--- config.mk ---
export PLATFORM = asap7
export DESIGN_NAME = divisor_frecuencia_prog
export DESIGN_NICKNAME = d
export VERILOG_FILES = /design/src/rtl/divisor_frecuencia_prog.sv
export SDC_FILE = /design/constraint.sdc
export NUM_CORES = 1
export LEC_CHECK = 0
export ABC_AREA = 0
export BUFFER_PORTS_ARGS = -buffer_cell BUFx2_ASAP7_75t_R
export CAP_MARGIN = 20
export CORE_MARGIN = 1.5
export CORE_UTILIZATION = 59
export CORNER = BC
export DETAILED_ROUTE_END_ITERATION = 7
export HOLD_SLACK_MARGIN = 5.0
export PLACE_DENSITY = 0.79
export REMOVE_ABC_BUFFERS = 1
export SLEW_MARGIN = 10
export SYNTH_ARGS = -nofsm -noshare
export SYNTH_HDL_FRONTEND = slang
export SYNTH_SLANG_ARGS = --single-unit
--- constraint.sdc ---
# times in ps, capacitances in fF
create_clock -name clk -period 410 [get_ports clk]
set_clock_uncertainty 10 [all_clocks]
set_input_delay 0 -clock clk [delete_from_list [all_inputs] [get_ports clk]]
set_output_delay 0 -clock clk [all_outputs]
set_load 1 [all_outputs]
--- src/rtl/divisor_frecuencia_prog.sv ---
// Programmable clock divider: divide clk by N, glitch-free registered clk_out,
// one-cycle tick per period, divisor changes deferred to a period boundary.
//
// Ports:
//   clk      - system clock, all logic on posedge
//   reset_n  - asynchronous active-low reset
//   en       - count enable, 0 freezes the divider (loads still accepted)
//   div_load - strobe capturing div_val as the pending divisor
//   div_val  - new divisor N (0 stops, 1 ticks every cycle)
//   clk_out  - divided clock, high floor(N/2) of every N enabled cycles
//   tick     - high for the cycle following each terminal count
//   pending  - a loaded divisor is waiting for a period boundary
//   div_cur  - divisor currently in effect
module divisor_frecuencia_prog #(
  parameter int WIDTH       = 8,
  parameter int DEFAULT_DIV = 2
) (
  input  logic             clk,
  input  logic             reset_n,
  input  logic             en,
  input  logic             div_load,
  input  logic [WIDTH-1:0] div_val,
  output logic             clk_out,
  output logic             tick,
  output logic             pending,
  output logic [WIDTH-1:0] div_cur
);

  logic [WIDTH-1:0] r_cnt;
  logic [WIDTH-1:0] r_div;
  logic [WIDTH-1:0] r_pend_val;
  logic             r_pend;
  logic             r_clk;
  logic             r_tick;

  logic             w_run;
  logic             w_term;
  logic             w_bound;
  logic [WIDTH-1:0] w_cnt_nxt;
  logic [WIDTH-1:0] w_div_nxt;
  logic [WIDTH-1:0] w_pval_nxt;
  logic             w_pend_nxt;
  logic             w_clk_nxt;

  assign w_run  = en && (r_div != '0);
  assign w_term = w_run && (r_cnt == r_div - WIDTH'(1));

  // A stopped divider (N=0) has no period to finish, so every enabled
  // edge is a boundary where a new divisor may take over.
  assign w_bound = w_term || (en && (r_div == '0));

  always_comb begin
    w_div_nxt  = r_div;
    w_pend_nxt = r_pend;
    w_pval_nxt = r_pend_val;
    if (w_bound) begin
      w_pend_nxt = 1'b0;
      if (div_load) begin
        w_div_nxt = div_val;
      end else if (r_pend) begin
        w_div_nxt = r_pend_val;
      end
    end else if (div_load) begin
      w_pval_nxt = div_val;
      w_pend_nxt = 1'b1;
    end
  end

  always_comb begin
    w_cnt_nxt = r_cnt;
    if (w_term) begin
      w_cnt_nxt = '0;
    end else if (w_run) begin
      w_cnt_nxt = r_cnt + WIDTH'(1);
    end
  end

  // Decode against the divisor that governs the coming cycle, so the
  // first period after a switch already has the new duty cycle.
  assign w_clk_nxt = (w_cnt_nxt < (w_div_nxt >> 1));

  always_ff @(posedge clk or negedge reset_n) begin
    if (!reset_n) begin
      r_cnt      <= '0;
      r_div      <= WIDTH'(DEFAULT_DIV);
      r_pend_val <= '0;
      r_pend     <= 1'b0;
      r_clk      <= 1'b0;
      r_tick     <= 1'b0;
    end else begin
      r_pend_val <= w_pval_nxt;
      r_pend     <= w_pend_nxt;
      r_tick     <= w_term;
      if (en) begin
        r_cnt <= w_cnt_nxt;
        r_div <= w_div_nxt;
        r_clk <= w_clk_nxt;
      end
    end
  end

  assign clk_out = r_clk;
  assign tick    = r_tick;
  assign pending = r_pend;
  assign div_cur = r_div;

endmodule
; ---- Word level (Yosys, flattened, before mapping)
; Index checks and enable logic that the tools add are counted.
[word_totals]
reg_bits = 27
input_bits = 12
out_inout_bits = 11
elab_cells = 29
[op_classes]
addsub = 2
n_lt_le_gt_ge = 1
n_eq_ne = 1
muxes = 7
bitwise = 1
n_reduce_logical = 10
[ops]
columns = op, n
row1 = $mux W8, 5
row2 = $add A8 B1 Y8 const B, 1
row3 = $eq A8 B8 Y1, 1
row4 = $logic_not A8 Y1, 1
row5 = $lt A8 B7 Y1, 1
row6 = $reduce_bool A8 Y1, 1
row7 = $sub A8 B1 Y8 const B, 1
row8 = $reduce_bool A2 Y1, 2
row9 = $logic_and A1 B1 Y1, 3
row10 = $reduce_and A3 Y1, 1
row11 = $mux W1, 2
row12 = $reduce_and A2 Y1, 1
row13 = $logic_or A1 B1 Y1, 1
row14 = $not A1 Y1, 1

; ---- Logic depth before layout (Yosys ltp)
; Gate-level depths: netlist (run 1).
[depth]
ltp_word = 6
mapped_depth = 12
mapped_depth_nobuf = 10

; ---- Worst setup path after synthesis (run 1)
; Ideal clock, no wire load.
[synth_path]
kind = flip-flop to flip-flop
from = register r_div[1] (netlist: div_cur[1])
to = register r_clk (netlist: clk_out)
setup_time_ps = 15.1
t_arrival_ps = 295.4
required_time_ps = 384.9
slack_ps = 89.5
stages_incl_launch_ff = 12
path_buffers = 1
synth_period_minus_slack_ps = 320.5
path_cell_list = DFFASRHQNx1 -> AND4x1 -> BUFx6f -> AOI21x1 -> OR4x2 -> AO21x1 -> OA33x2 -> OA21x2 -> OR4x1 -> OA211x2 -> OA211x2 -> AOI21x1
[synth_between]
elab_chain_cells = 6
elab_cells_between_ends = 14
cone_classes = 1 x add/sub / 1 x order compare / 1 x eq/ne / 5 x mux / 6 x reduce/logical
[synth_rtl]
columns = element, line_no
row1 = start: declaration, 30  ; logic [WIDTH-1:0] r_div;
row2 = start signal: assignment, 85  ; r_div <= WIDTH'(DEFAULT_DIV);
row3 = start signal: assignment, 96  ; r_div <= w_div_nxt;
row4 = $sub A8 B1 Y8 or $reduce_bool A8 Y1 (tied branches), "46, 45"
row5 = $eq A8 B8 Y1 or $logic_and A1 B1 Y1 (tied branches), "46, 45"
row6 = $logic_and A1 B1 Y1, 46  ; assign w_term = w_run && (r_cnt == r_div - WIDTH'(1));
row7 = $logic_or A1 B1 Y1, 50  ; assign w_bound = w_term || (en && (r_div == '0));
row8 = $mux W8, 56  ; if (w_bound) begin
row9 = $lt A8 B7 Y1 *, 80  ; assign w_clk_nxt = (w_cnt_nxt < (w_div_nxt >> 1));
row10 = end signal: assignment, 97  ; r_clk <= w_clk_nxt;
row11 = end: declaration, 33  ; logic r_clk;
; Mark *: on every way between the ends. The rest lies on a longest branch, timed or not. The select of a mux whose other input is x is not followed.
; A chain may end at the register's enable or synchronous reset.

; ---- Worst setup path after layout (run 1)
; Same ends and word-level chain as after synthesis.

==> impl_metrics.tcl, run 1 <==
set metrics [dict create \
    h-tree-depth 1 \
    setup_viol 0 \
    seq_area_um2 10.2 \
    final-max-slew-violation-count 0 \
    reg2reg_from "div_cur[1]" \
    cts_setup_buffers 0 \
    wl_m4_um 62 \
    m2Wirelength_um 190 \
    ant_nets 0 \
    hold_ws_ps 0.114 \
    cp-start-kind "flip-flop" \
    combPwrFrac_pct 57.4 \
    drt_pass1_iterations 2 \
    start_util_pct 60.3 \
    port_buffers 22 \
    total_power_w 0.000562 \
    worstReg2RegEnd "clk_out" \
    cts.sinks 27 \
    layout.nets 306 \
    slowest_delay_ps 62 \
    hold_buffers 43 \
    tightest_slew_ps 99.9 \
    grtUsageTotal_pct 7.41 \
    r2r_cells 10 \
    clock-root-buffer "BUFx2" \
    internal_power_w 0.000331 \
    synth_cells 205 \
    grt_pass1_wl_um 960 \
    end_kind "flip-flop" \
    vias_per_cell 6.44 \
    dieArea_um2 97.6 \
    ys_ff_latch 27 \
    die_w_um 9.88 \
    clockPowerShare_pct 10.2 \
    p_sw_share_pct 41.2 \
    p_leak_nw 18.9 \
    gp_congestion 0.510 \
    crit_path_max_fanout 10 \
    final.setup.tns_ps 0 \
    crit_arrival_ps 374 \
    ir_worst_vdd_v 0.00331 \
    fin_crit_ps 359 \
    crit_chain "AND4x1 > AND3x1 > OR4x2 > AOI21x1 > AO33x2 > AO221x2 > OA21x2 > OA211x2 > OA211x2 > AOI21x1" \
    max_slew_margin_pct 68.8 \
    numCtsBuffers 3 \
    synth-compound-area-share_pct 25.1 \
    grt_max_degree 28 \
    yosys.area_share.xor_xnor_pct 6.42 \
    avgSynthCellArea_um2 0.136 \
    timing.final.crit_share_pct 87.6 \
    synth-simple-area-share_pct 24.0 \
    status "finished clean" \
    cp_slowest_cell "DFFASRHQNx1" \
    drv_cap 0 \
    yosysWarnings 1 \
    std_cell_rows 25 \
    max_freq_ghz 2.78 \
    drtIter0Drc 24 \
    ys.flop_type "DFFASRHQNx1" \
    design_area_um2 35.1 \
    post_cts_resized 0 \
    cp.required_ps 425 \
    clockBufferDepth 2 \
    area_growth_syn_to_layout_pct 25.5 \
    vias 2208 \
    core_um2 46.3 \
    drc 0 \
    routed_wl_um 569 \
    dpl_cell_area_um2 31.5 \
    synthArstFlopShare_pct 100 \
    grt.overflow.total 0 \
    grt_pass1_vias 2129 \
    dieHeight_um 9.88 \
    seq_area_frac_synth_pct 36.6 \
    rrSetupSlack_ps 51 \
    seq_power_share_pct 32.4 \
    hp-class "input port to asynchronous set/reset pin" \
    dp.final_hpwl_um 421 \
    clk_pin_slew_worst_paths_ps 35 \
    ios 23 \
    hold_viol_final 0 \
    synth_area_um2 27.9 \
    antenna_cells 0 \
    wl_per_cell_um 1.66 \
    m3WireLength_um 301 \
    synth_adder_area_share_pct 0 \
    switchingPower_w 0.000231 \
    grt_setup_unrepaired "false" \
    layout-drive-gt1-share_pct 42.3 \
    cts_tree "built" \
    worst-setup-path-type "flip-flop to flip-flop" \
    synth_comb_area_leader "compound AO/OA/AOI/OAI gates" \
    synth.distinct_cells 42 \
    clk_latency_ps 39 \
    multi_input_area_um2 15.5 \
    powerDensity_nw_per_um2 16000 \
    fillers 240 \
]
==> kinds of logic after synthesis <==
kind of cell    Yosys count
xor+xnor                 11
other cells               1
simple gates             67
flops                    27
compound gates           58
buf+inv                  41
==> registers in the layout (all words and copies together) (netlist names) <==
register	cells
div_cur	8
r_cnt	8
r_pend_val	8
clk_out	1
pending	1
tick	1
==> stage by stage <==
| stage | instances | utilization [%] | setup slack, ps |
|---|---|---|---|
| CTS | 343 | 75.7 | 53.8 |
| floorplan | 224 | - | 75.0 |
| detailed placement | 296 | 68.0 | 58.2 |
| global placement | 296 | 68.0 | 64.5 |
| finish | 343 | 75.7 | 50.7 |
| global route | 343 | 75.7 | 44.2 |
==> worst max-delay path by stage <==
| stage | start | to | slack (ps) | depth (start not counted) |
|---|---|---|---|---|
| after floorplan | div_cur[1] | clk_out | 75 | 10 |
| after CTS | div_cur[1] | clk_out | 54 | 10 |
| after detailed placement | div_cur[1] | clk_out | 58 | 10 |
| after global routing | div_cur[1] | clk_out | 44 | 10 |
| after global placement | div_cur[1] | clk_out | 65 | 10 |
| final | div_cur[1] | clk_out | 51 | 10 |
==> cell usage in the layout (no fill, tap or decap), types with 3 or more instances in the layout <==
cell type	instances
NAND2x1	17
AND3x1	8
AND2x2	7
TIEHIx1	27
AO21x1	12
AO22x1	9
AOI21x1	4
XOR2x2	3
OR2x2	7
OR3x1	6
OA211x2	8
OA21x2	11
INVx1	34
XNOR2x2	6
DFFASRHQNx1	27
NOR2x1	5
OR4x1	3
BUFx2	68
OR5x1	3
AOI22x1	4
==> layout make-up <==
cell class / count / area share, %
Timing Repair Buffer: 65 / 13.5
Inverter: 34 / 4.24
Tie cell: 27 / 3.37
Clock buffer: 4 / 1.29
Sequential cell: 27 / 29.2
Multi-Input combinational cell: 136 / 44.2
Tap cell: 50 / 4.16
==> power by group through the flow <==
stage | Sequential, W | Clock (W) | Combinational [W]
after CTS | 0.000182 | 0.0000577 | 0.000322
after global routing | 0.000185 | 0.0000617 | 0.000336
after global placement | 0.000184 | 0 | 0.000308
after floorplan | 0.000177 | 0 | 0.000266
final | 0.000182 | 0.0000573 | 0.000322
after detailed placement | 0.000185 | 0 | 0.000310
==> cell usage after synthesis, drive strengths merged (6+ instances only) <==
cell type | instances | share of area (%)
NAND2 | 17 | 5.3
AO21 | 12 | 3.8
AO22 | 10 | 4.7
AND2 | 7 | 2.2
NOR2 | 6 | 2.1
OA21 | 11 | 4.0
INV | 34 | 5.3
OR2 | 8 | 2.6
XNOR2 | 7 | 4.1
OR3 | 6 | 1.9
DFFASRHQN | 27 | 37
BUF | 7 | 2.3
OA211 | 8 | 3.3
AND3 | 10 | 3.6
==> worst max-delay path: cells and delay by family (launching register included) <==
family | cells | cell delay (ps)
compound gates | 7 | 170
simple gates | 3 | 101
flops | 1 | 62
==> routing by layer <==
metal	track usage, %	up-vias	part of all wire [%]
M1	-	856	-
M7	0	-	0
M3	16.6	143	53
M5	1.74	0	2.5
M6	0	0	0
M2	15.1	1190	33
M4	2.18	19	11
Note: power is estimated with default switching activity, not from simulation.
==> inputs of run 2 (changes only) <==
CORE_UTILIZATION = 64   (was 59)
PLACE_DENSITY = 0.84   (was 0.79)
clock period = 415 ps   (was 410 ps; I/O delays follow)
==> run 2 against run 1 <==
  * Register-to-register slack improved by 7 ps
  * Die area decreased by 5.5%
  * Via count increased by 2.4%
  * Global-route usage increased by 0.87 points
  * Clock-buffer cell count unchanged
  * Setup slack improved by 6.6 ps
  * Sequential cell count unchanged
  * First-iteration DRC count increased to 3.0 times the previous value
  * Fmax increased by 0.44%
  * Hold slack improved by 1.7 ps
  * Final cell count decreased by 0.87%
  * Sequential share of layout area increased by 0.11 points
==> impl_metrics.tcl, run 2 (synthesis results as in run 1) <==
set metrics [dict create \
    status "finished clean" \
    crit_arrival_ps 374 \
    port_buffers 22 \
    grt.overflow.total 0 \
    crit_start "div_cur[1]" \
    clockBufferDepth 2 \
    drt_pass1_iterations 4 \
    dpl_cell_area_um2 31.4 \
    combPwrFrac_pct 57.5 \
    fillers 193 \
    cts_setup_buffers 0 \
    antenna_cells 0 \
    max_slew_margin_pct 69.3 \
    dp.final_hpwl_um 413 \
    vias_per_cell 6.65 \
    powerDensity_nw_per_um2 16000 \
    std_cell_rows 24 \
    internal_power_w 0.000327 \
    dp.cells 294 \
    timing.final.crit_share_pct 86.2 \
    drc 0 \
    clk_pin_slew_worst_paths_ps 36 \
    setup_viol 0 \
    area_growth_syn_to_layout_pct 25.1 \
    numCtsBuffers 3 \
    final.setup.tns_ps 0 \
    grt_pass1_wl_um 974 \
    layout-drive-gt1-share_pct 42.1 \
    routed_wl_um 602 \
    multi_input_area_um2 15.5 \
    reg2reg_from "div_cur[1]" \
    worst-setup-path-type "flip-flop to flip-flop" \
    wl_per_cell_um 1.77 \
    start_util_pct 65.4 \
    cts_tree "built" \
    final_common_cell "BUFx2" \
    final-max-slew-violation-count 0 \
    seq_power_share_pct 32.2 \
    clock-root-buffer "BUFx2" \
    cp.required_ps 431 \
    gp_congestion 0.527 \
    layout_setup_ws_ps 57.3 \
    fin_cells 340 \
    p_leak_nw 18.9 \
    hp-class "input port to asynchronous set/reset pin" \
    drv_cap 0 \
    tightest_slew_ps 98.1 \
    ir_worst_vdd_v 0.00323 \
    final_cell_mix "67 x BUFx2, 34 x INVx1, 27 x DFFASRHQNx1, 27 x TIEHIx1, 17 x NAND2x1" \
    clk_latency_ps 39 \
    fin_crit_ps 358 \
    ios 23 \
    max_freq_ghz 2.80 \
    grt_pass1_vias 2093 \
    ant_nets 0 \
    grt_setup_unrepaired "false" \
    core_um2 42.7 \
    dieArea_um2 92.3 \
    grtUsageTotal_pct 8.28 \
    cp-start-kind "flip-flop" \
    dieHeight_um 9.61 \
    pre_cts_slack_ps 66.4 \
    hold_viol_final 0 \
    vias 2261 \
    crit_path_max_fanout 10 \
    seq_area_um2 10.2 \
    layout.nets 305 \
    post_cts_resized 0 \
    end_kind "flip-flop" \
    p_sw_share_pct 41.6 \
    switchingPower_w 0.000232 \
    cts.sinks 27 \
    grt_max_degree 28 \
    clockPowerShare_pct 10.3 \
    hold_ws_ps 1.86 \
    h-tree-depth 1 \
    drtIter0Drc 71 \
    design_area_um2 34.9 \
    die_w_um 9.61 \
]
run 2: changes by cell type in the layout (fill, tap and decap cells not counted):
cell / delta
BUFx2: -1
run 2: per-stage QoR:
| stage | util [%] | power [W] |
|---|---|---|
| after global placement | 73.6 | 0.000486 |
| after global routing | 81.8 | 0.000576 |
| after floorplan | - | 0.000438 |
| after CTS | 81.8 | 0.000555 |
| final | 81.8 | 0.000559 |
| after detailed placement | 73.6 | 0.000488 |
run 2: worst paths after layout:
path / slack (ps) / depth (start not counted) / to
worst max-delay path: 57 / 10 / clk_out
worst min-delay path: 2 / 5 / tick
worst max register to register: 57 / 10 / clk_out
worst min register to register: 49 / 1 / r_cnt[5]
max in group asynchronous: 340 / 5 / div_cur[1]
min in group clk: 8 / 4 / div_cur[7]
run 2: critical path: stages, from the launching register on:
cell,delay (ps)
DFFASRHQNx1,62
AND4x1,56
AND3x1,27
OR4x2,16
AOI21x1,17
AO33x2,45
AO221x2,33
OA21x2,19
OA211x2,26
OA211x2,23
AOI21x1,9
run 2: repair_timing:
action / in CTS / in global routing
hold buffers: 42 / 0
hold endpoints to repair: 45 / 0
setup endpoints to repair: 0 / 0
run 2: final cells by class:
cell class / instances / area share [%]
inverter: 34 / 4.26
timing repair buffer: 64 / 13.4
multi-input combinational: 136 / 44.4
sequential: 27 / 29.3
tap: 48 / 4.01
tie: 27 / 3.38
clock buffer: 4 / 1.29
run 2: power groups by stage:
stage               Sequential (W)   Clock, W  Combinational (W)
floorplan                 0.000175          0           0.000263
global placement          0.000182          0           0.000304
detailed placement        0.000182          0           0.000306
CTS                       0.000179  0.0000569           0.000319
global route              0.000182  0.0000596           0.000334
finish                    0.000180  0.0000577           0.000321
run 2: metal layers:
metal / vias to the layer above / global-route usage (%) / wire length, um
M6: 0 / 0 / 0
M3: 161 / 18.3 / 319
M2: 1230 / 17.9 / 206
M1: 853 / - / -
M7: - / 0 / 0
M4: 17 / 1.90 / 61
M5: 0 / 1.74 / 14
==> inputs of run 3 (changes only) <==
CORE_UTILIZATION = 59   (was 64)
PLACE_DENSITY = 0.79   (was 0.84)
clock period = 330 ps   (was 415 ps; I/O delays follow)
==> run 3 against run 2 <==
  * Sequential power rose by 16%
  * Cell area rose by 3.5%
  * First-iteration DRC count fell by 66%
  * Non-clock buffer count rose by 15
  * Fmax rose by 12%
  * Power rose by 28%
  * Sequential cell count did not move
  * Sequential share of layout area fell by 0.99 points
  * Critical path type unchanged
  * Clock-buffer cell count did not move
  * Largest cell class unchanged
==> impl_metrics.tcl, run 3 (synthesis results as in run 1) <==
set metrics [dict create \
    clock-root-buffer "BUFx2" \
    layout-drive-gt1-share_pct 45.3 \
    cts_tree "built" \
    port_buffers 22 \
    setup_viol 0 \
    hold_ws_ps 7.48 \
    p_leak_nw 20.5 \
    clk_pin_slew_worst_paths_ps 33 \
    slowest_delay_ps 54 \
    numCtsBuffers 3 \
    crit_chain "AND4x2 > AOI21x1 > OR4x2 > AOI21x1 > AO33x2 > AO22x2 > XOR2x1 > NOR3x1 > OA211x2 > AOI21x1" \
    cp.depth 10 \
    vias 2286 \
    powerDensity_nw_per_um2 19800 \
    tightest_slew_ps 92.8 \
    ios 23 \
    final-max-slew-violation-count 0 \
    hp-class "input port to asynchronous set/reset pin" \
    path_buf_inv 0 \
    pre_cts_slack_ps 4.01 \
    cpMostUsedCell "AOI21x1" \
    worst-setup-path-type "flip-flop to flip-flop" \
    fin_crit_ps 320 \
    max_slew_margin_pct 71.0 \
    fillers 235 \
    h-tree-depth 1 \
    routed_wl_um 612 \
    dieArea_um2 97.6 \
    layout.nets 320 \
    cp-start-kind "flip-flop" \
    final_cell_mix "68 x BUFx2, 34 x INVx1, 27 x DFFASRHQNx1, 27 x TIEHIx1, 17 x NAND2x1" \
    r2r_cells 10 \
    end_kind "flip-flop" \
    layout_setup_ws_ps 9.57 \
    design_area_um2 36.2 \
    grt_setup_unrepaired "false" \
    crit_arrival_ps 336 \
    antenna_cells 0 \
    hold_viol_final 0 \
    grt_pass1_wl_um 990 \
    drt_pass1_iterations 3 \
    gr-usage-m2_pct 16.1 \
    ir_worst_vdd_v 0.00383 \
    timing.final.crit_share_pct 97.1 \
    clockBufferDepth 2 \
    drc 0 \
    grt.overflow.total 0 \
    status "finished clean" \
    clk_latency_ps 38 \
    use_m3_pct 17.3 \
    core_um2 46.3 \
    wl_per_cell_um 1.71 \
    busiest_layer "M3" \
    vias_per_cell 6.40 \
    start_util_pct 60.3 \
    final_common_cell "BUFx2" \
    grtUsageTotal_pct 7.74 \
    dp.final_hpwl_um 440 \
    drv_cap 0 \
    dpl_cell_area_um2 32.5 \
    dieHeight_um 9.88 \
    drtIter0Drc 24 \
    max_freq_ghz 3.12 \
    area_growth_syn_to_layout_pct 29.4 \
    std_cell_rows 25 \
    gp_congestion 0.531 \
    cts.sinks 27 \
    path_delay_family "compound AO/OA/AOI/OAI gates" \
    cp.required_ps 345 \
    utilization_pct 78.1 \
    grt_pass1_vias 2136 \
    cp_slowest_cell "DFFASRHQNx1" \
    crit_path_max_fanout 8 \
    ant_nets 0 \
    die_w_um 9.88 \
    grt_max_degree 28 \
    grt_use_m4_pct 1.56 \
]
[run 3: what timing repair did]
item	CTS	global route
setup endpoints to repair	1	1
gates resized for setup	1	0
endpoints found under the hold margin	44	0
hold buffers	42	0
pin swaps	0	2
setup buffers	0	3
[run 3: tightest hold or removal path, cell delays in order]
cell and delay (ps):
BUFx2 10, BUFx2 12, BUFx2 11, BUFx2 12, BUFx2 40
[run 3: power breakdown]
part / switching, W / internal (W)
logic: 0.000216 / 0.000236
clock network: 0.0000366 / 0.0000163
registers: 0.0000408 / 0.000169
[run 3: final cells by class]
type / instances / area, um2 / area share [%]
Clock buffer: 4 / 0.292 / 0.806
Inverter: 34 / 1.49 / 4.11
Multi-Input combinational cell: 136 / 15.5 / 42.9
Sequential cell: 27 / 10.2 / 28.3
Tap cell: 50 / 1.46 / 4.03
Tie cell: 27 / 1.18 / 3.27
Timing Repair Buffer: 79 / 5.98 / 16.5
[run 3: path summary, 6_finish.rpt]
| kind | startpoint | slack [ps] | endpoint |
|---|---|---|---|
| worst max-delay path | div_cur[3] | 10 | clk_out |
| worst min-delay path | reset_n | 7 | r_cnt[5] |
| worst max register to register | div_cur[3] | 10 | clk_out |
| worst min register to register | r_pend_val[6] | 51 | r_pend_val[6] |
| max in group asynchronous | reset_n | 257 | div_cur[1] |
| min in group clk | div_val[0] | 12 | r_pend_val[0] |
[run 3: per-stage QoR]
step,cells,power (W),setup TNS (ps)
2_1_floorplan,224,0.000551,-4.97
3_3_place_gp,308,0.000640,0
3_5_place_dp,308,0.000644,0
4_1_cts,354,0.000709,0
5_1_grt,357,0.000741,0
6_report,357,0.000715,0
[run 3: metal layers]
layer	vias to the layer above	wire, um
M6	0	0
M5	0	17
M3	147	325
M7	-	0
M4	18	61
M2	1238	208
M1	883	-
